--- src/rtl/srm_controller.sv ---
// ---------------------------------------------------------------------------
// srm_controller
//
// Control FSM for a simple register machine datapath. A start request in WAIT
// captures the instruction fields (opcode/op/sh). The FSM then walks the
// register-read, compute and writeback steps for that instruction and drives
// the datapath control strobes.
//
// Ports
//   clk, reset_n          clock, synchronous active-low reset
//   s                     start request (only honoured in WAIT)
//   opcode[2:0], op[1:0]  instruction class / operation
//   sh[1:0]               shifter field
//   w                     ready (high only in WAIT)
//   nsel[2:0]             one-hot register select: 001 Rn, 010 Rd, 100 Rm
//   vsel[1:0]             writeback source: 00 datapath C, 10 sign-ext imm8
//   loada/loadb/loadc/loads  datapath register load enables
//   asel, bsel            ALU operand muxes (asel zeroes A, bsel unused = 0)
//   shift[1:0], ALUop[1:0]   shifter / ALU operation codes
//   write                 register file write enable
//   err                   one-cycle pulse when an illegal instruction decodes
//
// All outputs are registered. They are computed from the next state and the
// next latched fields, so each output register always matches the state
// register and never depends combinationally on the raw inputs.
// ---------------------------------------------------------------------------
module srm_controller (
    input  logic       clk,
    input  logic       reset_n,
    input  logic       s,
    input  logic [2:0] opcode,
    input  logic [1:0] op,
    input  logic [1:0] sh,
    output logic       w,
    output logic [2:0] nsel,
    output logic [1:0] vsel,
    output logic       loada,
    output logic       loadb,
    output logic       loadc,
    output logic       loads,
    output logic       asel,
    output logic       bsel,
    output logic [1:0] shift,
    output logic [1:0] ALUop,
    output logic       write,
    output logic       err
);

    typedef enum logic [2:0] {
        S_WAIT,
        S_DECODE,
        S_GET_A,
        S_GET_B,
        S_COMPUTE,
        S_WRITE_REG,
        S_WRITE_IMM
    } state_t;

    typedef enum logic [2:0] {
        I_MOVI,
        I_MOVR,
        I_MVN,
        I_ADD,
        I_CMP,
        I_AND,
        I_ILL
    } instr_t;

    typedef struct packed {
        logic       w;
        logic [2:0] nsel;
        logic [1:0] vsel;
        logic       loada;
        logic       loadb;
        logic       loadc;
        logic       loads;
        logic       asel;
        logic       bsel;
        logic [1:0] shift;
        logic [1:0] aluop;
        logic       write;
        logic       err;
    } ctrl_t;

    state_t     state, state_nxt;
    logic [2:0] opcode_q, opcode_nxt;
    logic [1:0] op_q, op_nxt;
    logic [1:0] sh_q, sh_nxt;
    ctrl_t      ctrl_q, ctrl_nxt;

    function automatic instr_t classify(input logic [2:0] opc, input logic [1:0] opv);
        instr_t k;
        case ({opc, opv})
            5'b110_10: k = I_MOVI;
            5'b110_00: k = I_MOVR;
            5'b101_11: k = I_MVN;
            5'b101_00: k = I_ADD;
            5'b101_01: k = I_CMP;
            5'b101_10: k = I_AND;
            default:   k = I_ILL;
        endcase
        return k;
    endfunction

    // Moore output decode: state plus latched instruction fields only.
    function automatic ctrl_t ctrl_for(input state_t st, input logic [2:0] opc,
                                       input logic [1:0] opv, input logic [1:0] shv);
        ctrl_t  c;
        instr_t k;
        c = '0;
        k = classify(opc, opv);
        case (st)
            S_WAIT:   c.w = 1'b1;
            S_DECODE: c.err = (k == I_ILL);
            S_GET_A: begin
                c.nsel  = 3'b001;
                c.loada = 1'b1;
            end
            S_GET_B: begin
                c.nsel  = 3'b100;
                c.loadb = 1'b1;
            end
            S_COMPUTE: begin
                c.shift = shv;
                // MOV reg passes B through an add with A forced to zero.
                c.aluop = (k == I_MOVR) ? 2'b00 : opv;
                c.asel  = (k == I_MOVR);
                c.loadc = (k != I_CMP);
                c.loads = (k == I_CMP);
            end
            S_WRITE_REG: begin
                c.nsel  = 3'b010;
                c.vsel  = 2'b00;
                c.write = 1'b1;
            end
            S_WRITE_IMM: begin
                c.nsel  = 3'b001;
                c.vsel  = 2'b10;
                c.write = 1'b1;
            end
            default: c = '0;
        endcase
        return c;
    endfunction

    always_comb begin
        state_nxt  = state;
        opcode_nxt = opcode_q;
        op_nxt     = op_q;
        sh_nxt     = sh_q;
        case (state)
            S_WAIT: begin
                if (s) begin
                    opcode_nxt = opcode;
                    op_nxt     = op;
                    sh_nxt     = sh;
                    state_nxt  = S_DECODE;
                end
            end
            S_DECODE: begin
                case (classify(opcode_q, op_q))
                    I_MOVI:               state_nxt = S_WRITE_IMM;
                    I_MOVR, I_MVN:        state_nxt = S_GET_B;
                    I_ADD, I_CMP, I_AND:  state_nxt = S_GET_A;
                    default:              state_nxt = S_WAIT;
                endcase
            end
            S_GET_A:   state_nxt = S_GET_B;
            S_GET_B:   state_nxt = S_COMPUTE;
            S_COMPUTE: state_nxt = (classify(opcode_q, op_q) == I_CMP) ? S_WAIT : S_WRITE_REG;
            S_WRITE_REG, S_WRITE_IMM: state_nxt = S_WAIT;
            default:   state_nxt = S_WAIT;
        endcase
        ctrl_nxt = ctrl_for(state_nxt, opcode_nxt, op_nxt, sh_nxt);
    end

    always_ff @(posedge clk) begin
        if (!reset_n) begin
            state    <= S_WAIT;
            opcode_q <= 3'b000;
            op_q     <= 2'b00;
            sh_q     <= 2'b00;
            ctrl_q   <= ctrl_for(S_WAIT, 3'b000, 2'b00, 2'b00);
        end else begin
            state    <= state_nxt;
            opcode_q <= opcode_nxt;
            op_q     <= op_nxt;
            sh_q     <= sh_nxt;
            ctrl_q   <= ctrl_nxt;
        end
    end

    assign w     = ctrl_q.w;
    assign nsel  = ctrl_q.nsel;
    assign vsel  = ctrl_q.vsel;
    assign loada = ctrl_q.loada;
    assign loadb = ctrl_q.loadb;
    assign loadc = ctrl_q.loadc;
    assign loads = ctrl_q.loads;
    assign asel  = ctrl_q.asel;
    assign bsel  = ctrl_q.bsel;
    assign shift = ctrl_q.shift;
    assign ALUop = ctrl_q.aluop;
    assign write = ctrl_q.write;
    assign err   = ctrl_q.err;

endmodule

--- config.mk ---
export PLATFORM = ihp-sg13g2
export DESIGN_NAME = srm_controller
export DESIGN_NICKNAME = d
export VERILOG_FILES = /design/src/rtl/srm_controller.sv
export SDC_FILE = /design/constraint.sdc
export NUM_CORES = 1
export LEC_CHECK = 0
export ABC_AREA = 1
export BUFFER_PORTS_ARGS = -buffer_cell sg13g2_buf_4
export CAP_MARGIN = 30
export CORE_UTILIZATION = 40
export DETAILED_ROUTE_END_ITERATION = 10
export GPL_ROUTABILITY_DRIVEN = 0
export MAX_ROUTING_LAYER = Metal4
export PLACE_DENSITY_LB_ADDON = 0.05
export SLEW_MARGIN = 20
export SYNTH_ARGS = -nofsm -noshare
export SYNTH_HDL_FRONTEND = slang
export SYNTH_SLANG_ARGS = --single-unit
--- constraint.sdc ---
create_clock -name clk -period 1.1 [get_ports clk]
set_input_delay 0 -clock clk [delete_from_list [all_inputs] [get_ports clk]]
set_output_delay 0 -clock clk [all_outputs]
set_load 0.005 [all_outputs]
**Word-level counts from Yosys, hierarchy flattened**

Cells that the tools add are included.

- Input bits: 10
- Register bits: 28
- Output and inout port bits: 18

- Equal/unequal tests: 32
- Reduce and logical (&&, ||, !) cells: 10
- Muxes and demuxes: 20
- Bitwise logic cells: 2

Operators by type and width:

| operator | count |
|---|---|
| 5-bit equality test, second input constant | 12 |
| 3-bit case mux with 6 select lines | 2 |
| 3-bit equality test, second input constant | 9 |
| 3-bit by 2-bit equality test with 1-bit output, second input constant | 6 |
| 3-bit two-way mux | 6 |
| 3-bit case mux with 3 select lines | 2 |
| 3-bit case mux with 5 select lines | 1 |
| 3-bit by 1-bit equality test with 1-bit output, second input constant | 4 |
| 2-bit two-way mux | 5 |
| 3-bit logical NOT | 3 |
| 2-bit OR reduction | 3 |
| 3-bit OR reduction | 2 |
| 1-bit two-way mux | 4 |
| 2-bit AND reduction | 2 |
| 3-bit inequality test, second input constant | 1 |
| 1-bit inverter | 2 |

**Depth between registers and ports, before layout**

Gate-level depths: netlist (run 1).

- Depth after elaboration: 10
- Gate-level depth with buffers: 9

**Worst setup path before layout (run 1)**

No wires, ideal clock.

- Path kind: register -> register
- Start: register state[0]
- End: register ctrl_q, in the netlist ALUop[0]
- Arrival: 0.913 ns
- Path buffers: 1
- Cell stages (with the launch flop): 8
- Setup slack: 0.059 ns
- Path through: dfrbpq_1 nor2_2 nand2_2 buf_8 o21ai_1 nand3_1 nor2_2 nor3_1

- Cells in the longest elaborated chain, start to end: 6
- Elaborated cells between the ends (all ways): 20
- Classes of those cells: eq/ne (12); mux (5); bitwise (1); reduce/logical (2)

RTL lines:

| what | RTL line | RTL |
|---|---|---|
| from (decl) | 85 | `state_t state, state_nxt;` |
| from (signal assigned) | 185 | `state <= state_nxt;` |
| 3-bit logical NOT | 151 | `case (state)` |
| 2-bit two-way mux / 3-bit two-way mux (equally long branches) | 151 |  |
| 5-bit equality test | 93 | `case ({opc, opv})` |
| 3-bit case mux with 6 select lines | 93 |  |
| 3-bit by 1-bit equality test with 1-bit output | 126 | `c.aluop = (k == I_MOVR) ? 2'b00 : opv;` |
| 3-bit OR reduction (no source line) | n/a |  |
| to (signal assigned) | 183 | `ctrl_q <= ctrl_for(S_WAIT, 3'b000, 2'b00, 2'b00);` |
| to (signal assigned) | 189 | `ctrl_q <= ctrl_nxt;` |
| to (decl) | 89 | `ctrl_t ctrl_q, ctrl_nxt;` |

Parallel ways exist; a longest one is shown, timed or not.
A chain may end at the register's enable or synchronous reset.

**Worst setup path in the final report (run 1)**

- Start: register state[0]
- End: register ctrl_q, in the netlist ALUop[1]

Same word-level chain as after synthesis.

==> impl_metrics.env, run 1 <==
export IMPL_slew_viol_final=0
export IMPL_diodes=0
export IMPL_place_hpwl_mm=2.677
export IMPL_instances_no_fill=191
export IMPL_cts_sinks=26
export IMPL_power_total_w=0.001825
export IMPL_htreeDepth=2
export IMPL_seqPwrFrac_pct=72.1
export IMPL_routed_via_count=893
export IMPL_taps=0
export IMPL_fillCellCount=285
export IMPL_drive_gt1_share_pct=20.94
export IMPL_cp_data_required_time_ns=1.17
export IMPL_dp_cells=176
export IMPL_initial_utilization_pct=42.36
export IMPL_core_area_um2=4866
export IMPL_area_growth_pct=35.74
export IMPL_die_area_um2=11400
export IMPL_fin_crit_sh_pct=91.71
export IMPL_start_kind="flop"
export IMPL_p_per_area_nw_per_um2=652.2
export IMPL_grt_pass1_wl_mm=5.299
export IMPL_end_kind="flop"
export IMPL_status="finished, final reports clean"
export IMPL_wl_mm=3.273
export IMPL_final_core_util_pct=57.49
export IMPL_ys_types=21
export IMPL_clkLatencyLatePin_ns=0.19
export IMPL_power_switching_w=0.0002803
export IMPL_route_antenna_remaining_nets=0
export IMPL_ir_drop_mv=4.804
export IMPL_drv_cap=0
export IMPL_synth_ff_latch_count=26
export IMPL_clock_path_buffers=2
export IMPL_fp_row_count=18
export IMPL_gr_usage_all_layers_pct=6.086
export IMPL_setup_viol=0
export IMPL_p_int_w=0.001544
export IMPL_max_freq_mhz=991.3
export IMPL_crit_arrival_ns=1.08
export IMPL_power_frac_comb_pct=8.0
export IMPL_drt_iter0_drc=37
export IMPL_finalNetCount=201
export IMPL_wire_per_inst_um=17.14
export IMPL_relSlewSlack_pct=91.65
export IMPL_syn_area_um2=2061
export IMPL_setup_tns_ns=0
export IMPL_leakagePower_nw=139.5
export IMPL_cts_tree="done"
export IMPL_clkTransAtPathRegs_ns=0.05
export IMPL_gr_total_overflow=0
export IMPL_place_ws_ns=0.04696
export IMPL_seq_area_frac_synth_pct=61.80
export IMPL_die_h_um=106.8
export IMPL_regArea_um2=1274
export IMPL_critPathKind="reg2reg"
export IMPL_clock_power_share_pct=19.9
export IMPL_tightest_slew_ns=0.2094
export IMPL_crit_path_max_fanout=6
export IMPL_fin_crit_ns=1.009
export IMPL_dr_pass1_iters=4
export IMPL_yosysWarnings=1
export IMPL_synthCells=122
export IMPL_skew_ns=0.002375
export IMPL_drv_fanout=0
export IMPL_switching_share_pct=15.36
export IMPL_detail_route_drc_violations=0
export IMPL_grt_max_degree=8
export IMPL_cts_made_buffers=5
export IMPL_hold_viol=0
export IMPL_antenna_found_initial=0
export IMPL_root_buffer="buf_4"
export IMPL_vias_per_cell=4.675
export IMPL_io_buffers=25
export IMPL_io_pins=28
export IMPL_grt_setup_unrepaired="no"
export IMPL_syn_area_per_cell_um2=16.89
export IMPL_grt_pass1_vias=938
export IMPL_hold_path_class="in2reg"
export IMPL_fin_ws_ns=0.09121
export IMPL_multi_input_area_um2=669.5
export IMPL_die_w_um=106.8
cells in the mapped netlist (all sizes together):
cell	count	area share (%)
a21oi	6	2.6
and2	1	0.44
buf	4	2.2
dfrbpq	26	62
inv	13	3.5
nand2	18	6.5
nand2b	2	0.88
nand3	9	4.0
nand3b	2	1.2
nand4	1	0.53
nor2	20	7.6
nor2b	3	1.3
nor3	8	3.5
nor4	1	0.53
o21ai	6	2.6
tiehi	1	0.35
tielo	1	0.35
layer usage:
metal,wire length (um),up-vias,track usage [%]
Metal1,-,519,-
Metal2,1719,367,10.79
Metal3,1510,7,7.136
Metal4,43,0,0
Metal5,0,-,-
cells by family after synthesis:
family,count (synthesis),share of synthesized area (%)
AOI/OAI and AO/OA,12,5.282
buffers and inverters,17,5.722
DFF,26,61.80
other,2,0.7042
and+or+nand+nor,65,26.50
placed cells by master, fill, tap and decap left out, types with 6 or more instances in the layout:
cell / synthesis / final
nor2_1: 17 / 17
inv_1: 12 / 14
nand2_1: 17 / 15
a21oi_1: 6 / 6
nand3_1: 9 / 9
dfrbpq_1: 26 / 26
buf_4: 0 / 32
o21ai_1: 6 / 6
nor3_1: 8 / 7
tiehi: 1 / 26
buf_1: 3 / 12
registers in the layout, summed over array words and instances, names as in the netlist, 2 cells and up:
signal,cells
sh_q,2
nsel,3
opcode_q,3
state,3
shift,2
ALUop,2
op_q,2
area by class of cell:
class / instances / area share (%)
multi-input combinational: 77 / 23.93
tie: 28 / 7.263
timing repair buffer: 40 / 17.70
inverter: 13 / 2.594
sequential: 26 / 45.53
clock inverter: 2 / 0.3891
clock buffer: 5 / 2.594
through the flow:
stage,cell area (um2),hold slack (ns)
6_report,2798,0.01654
4_1_cts,2725,0.009440
3_5_place_dp,2625,0.1680
2_1_floorplan,2250,0.06896
3_3_place_gp,2625,0.1629
5_1_grt,2798,0.009258
worst max-delay path, cell delays in order, from the launching register on:
cell,delay [ns]
dfrbpq_1,0.21
nor2_2,0.08
nand2_2,0.08
buf_4,0.10
o21ai_1,0.11
nand3_1,0.11
buf_4,0.10
nor2_2,0.05
nor3_1,0.04
path summary, 6_finish.rpt:
check / to / cells after the start / slack, ns / start
setup / recovery: ALUop[1]$_SDFF_PP0_ / 8 / 0.09 / state[0]$_SDFF_PN0_
hold / removal: opcode_q[1]$_SDFF_PN0_ / 3 / 0.02 / opcode[1]
setup reg to reg: ALUop[1]$_SDFF_PP0_ / 8 / 0.09 / state[0]$_SDFF_PN0_
hold reg to reg: shift[0]$_SDFF_PN0_ / 2 / 0.33 / sh_q[0]$_SDFF_PN0_
repair_timing:
item,in CTS,in global routing
hold buffers,1,0
endpoints found under the setup margin,0,6
setup buffers,0,7
resized for setup,0,3
hold endpoints to repair,4,0
power groups by stage:
stage	combinational, W	clock [W]	sequential (W)
floorplan	0.0000851	0	0.00133
global placement	0.000129	0	0.00133
detailed placement	0.000130	0	0.00133
CTS	0.000133	0.000384	0.00132
global route	0.000166	0.000420	0.00132
finish	0.000146	0.000362	0.00132
(Power assumes the default switching activity.)
==> run 2: changes to the inputs <==
--- a/config.mk
+++ b/config.mk
@@ -11,7 +11,6 @@
 export CORE_UTILIZATION = 40
 export DETAILED_ROUTE_END_ITERATION = 10
 export GPL_ROUTABILITY_DRIVEN = 0
-export MAX_ROUTING_LAYER = Metal4
 export PLACE_DENSITY_LB_ADDON = 0.05
 export SLEW_MARGIN = 20
 export SYNTH_ARGS = -nofsm -noshare
==> run 2 against run 1 <==
Against the previous run:
- utilization is the same
- worst setup slack got worse by 0.0013 ns
- clock power hardly changed
- hold slack improved by 0.0010 ns
==> impl_metrics.env, run 2 (synthesized netlist as in run 1, its figures left out) <==
export IMPL_setup_viol=0
export IMPL_slowest_stage="dfrbpq_1"
export IMPL_most_common_layout_cells="buf_4, dfrbpq_1, tiehi"
export IMPL_p_per_area_nw_per_um2=652.9
export IMPL_p_int_w=0.001544
export IMPL_diodes=0
export IMPL_leakagePower_nw=139.5
export IMPL_regArea_um2=1274
export IMPL_hold_path_class="in2reg"
export IMPL_cts_sinks=26
export IMPL_core_area_um2=4866
export IMPL_crit_path_max_fanout=6
export IMPL_route_antenna_remaining_nets=0
export IMPL_io_pins=28
export IMPL_clock_power_share_pct=20.0
export IMPL_finalInstanceArea_um2=2798
export IMPL_slew_viol_final=0
export IMPL_fillCellCount=285
export IMPL_final_common_cell="buf_4"
export IMPL_fp_row_count=18
export IMPL_clkLatencyLatePin_ns=0.19
export IMPL_multi_input_area_um2=669.5
export IMPL_routed_via_count=902
export IMPL_grt_max_degree=8
export IMPL_critPathKind="reg2reg"
export IMPL_crit_end="ALUop[1]$_SDFF_PP0_"
export IMPL_grt_setup_unrepaired="no"
export IMPL_status="finished, final reports clean"
export IMPL_setup_tns_ns=0
export IMPL_gr_usage_all_layers_pct=4.374
export IMPL_skew_ns=0.002434
export IMPL_cts_tree="done"
export IMPL_drv_fanout=0
export IMPL_seqPwrFrac_pct=72.1
export IMPL_fin_crit_sh_pct=91.83
export IMPL_reg2reg_from="state[0]$_SDFF_PN0_"
export IMPL_power_switching_w=0.0002823
export IMPL_grt_pass1_wl_mm=5.299
export IMPL_tightest_slew_ns=0.2104
export IMPL_htreeDepth=2
export IMPL_die_w_um=106.8
export IMPL_power_frac_comb_pct=8.0
export IMPL_clock_path_buffers=2
export IMPL_dr_pass1_iters=4
export IMPL_crit_arrival_ns=1.08
export IMPL_wl_mm=3.277
export IMPL_gr_total_overflow=0
export IMPL_wire_per_inst_um=17.16
export IMPL_critPathLaunch="state[0]$_SDFF_PN0_"
export IMPL_initial_utilization_pct=42.36
export IMPL_cp_data_required_time_ns=1.17
export IMPL_rr_worst_depth=8
export IMPL_detail_route_drc_violations=0
export IMPL_drv_cap=0
export IMPL_taps=0
export IMPL_ir_drop_mv=4.805
export IMPL_area_growth_pct=35.74
export IMPL_reg2reg_to="ALUop[1]$_SDFF_PP0_"
export IMPL_drt_iter0_drc=45
export IMPL_die_h_um=106.8
export IMPL_crit_chain="nor2_2 > nand2_2 > buf_4 > o21ai_1 > nand3_1 > buf_4 > nor2_2 > nor3_1"
export IMPL_ff2ff_setup_slack_ns=0.09
export IMPL_clkTransAtPathRegs_ns=0.05
export IMPL_hold_viol=0
export IMPL_end_kind="flop"
export IMPL_relSlewSlack_pct=91.61
export IMPL_io_buffers=25
export IMPL_power_total_w=0.001827
export IMPL_drive_gt1_share_pct=20.94
export IMPL_instances_no_fill=191
export IMPL_switching_share_pct=15.46
export IMPL_cts_made_buffers=5
export IMPL_die_area_um2=11400
export IMPL_cpPeakStageDelay_ns=0.21
export IMPL_grt_pass1_vias=926
export IMPL_place_hpwl_mm=2.677
export IMPL_finalNetCount=201
export IMPL_start_kind="flop"
export IMPL_fin_crit_ns=1.010
export IMPL_vias_per_cell=4.723
export IMPL_dp_cells=176
export IMPL_postPlaceCellArea_um2=2625
export IMPL_root_buffer="buf_4"
export IMPL_max_freq_mhz=990.0
export IMPL_antenna_found_initial=0
==> run 2: cell counts in the layout (fill, tap and decap cells not counted) <==
Identical to the previous run, type by type.
==> run 2: worst min path at each step <==
| stage | start | to | slack [ns] | cells past startpoint |
|---|---|---|---|---|
| floorplan | reset_n | w$_SDFF_PN1_ | 0.07 | 1 |
| global placement | reset_n | w$_SDFF_PN1_ | 0.16 | 2 |
| detailed placement | reset_n | w$_SDFF_PN1_ | 0.17 | 2 |
| CTS | opcode[1] | opcode_q[1]$_SDFF_PN0_ | 0.009 | 3 |
| global route | opcode[1] | opcode_q[1]$_SDFF_PN0_ | 0.009 | 3 |
| finish | opcode[1] | opcode_q[1]$_SDFF_PN0_ | 0.02 | 3 |
==> run 2: worst max-delay path: cells and delay by family, from the launching register on <==
family,cells,cell delay [ns]
DFF,1,0.21
and+or+nand+nor,5,0.36
buffers and inverters,2,0.20
AOI/OAI and AO/OA,1,0.11
==> run 2: area by class of cell <==
class                   instances  area share [%]
tie cells                      28           7.263
flip-flops and latches         26           45.53
clock buffers                   5           2.594
clock inverters                 2          0.3891
inverters                      13           2.594
multi-input cells              77           23.93
repair buffers                 40           17.70
==> run 2: routing by layer <==
layer	global-route usage, %	up-vias	wire length (um)
Metal1	-	520	-
Metal2	10.79	376	1732
Metal3	7.136	6	1519
Metal4	0	0	24
Metal5	0	-	0
==> run 2: stage by stage <==
step	utilization (%)	hold slack (ns)	setup slack, ns
after floorplan	-	0.06896	0.05923
after global placement	53.95	0.1629	0.08275
after detailed placement	53.95	0.1680	0.04696
after CTS	56.00	0.009440	0.02610
after global routing	57.49	0.009258	0.001282
final	57.49	0.01755	0.08988
==> run 2: what timing repair did <==
| item | in CTS | in global routing |
|---|---|---|
| endpoints found under the hold margin | 4 | 0 |
| resized for setup | 0 | 3 |
| setup endpoints to repair | 0 | 6 |
| hold buffers | 1 | 0 |
| setup buffers | 0 | 7 |
==> run 2: power by group through the flow <==
stage / logic, W / registers (W) / clock network [W]
2_1_floorplan: 0.0000851 / 0.00133 / 0
5_1_grt: 0.000166 / 0.00132 / 0.000420
4_1_cts: 0.000133 / 0.00132 / 0.000384
3_3_place_gp: 0.000129 / 0.00133 / 0
6_report: 0.000146 / 0.00132 / 0.000364
3_5_place_dp: 0.000130 / 0.00133 / 0
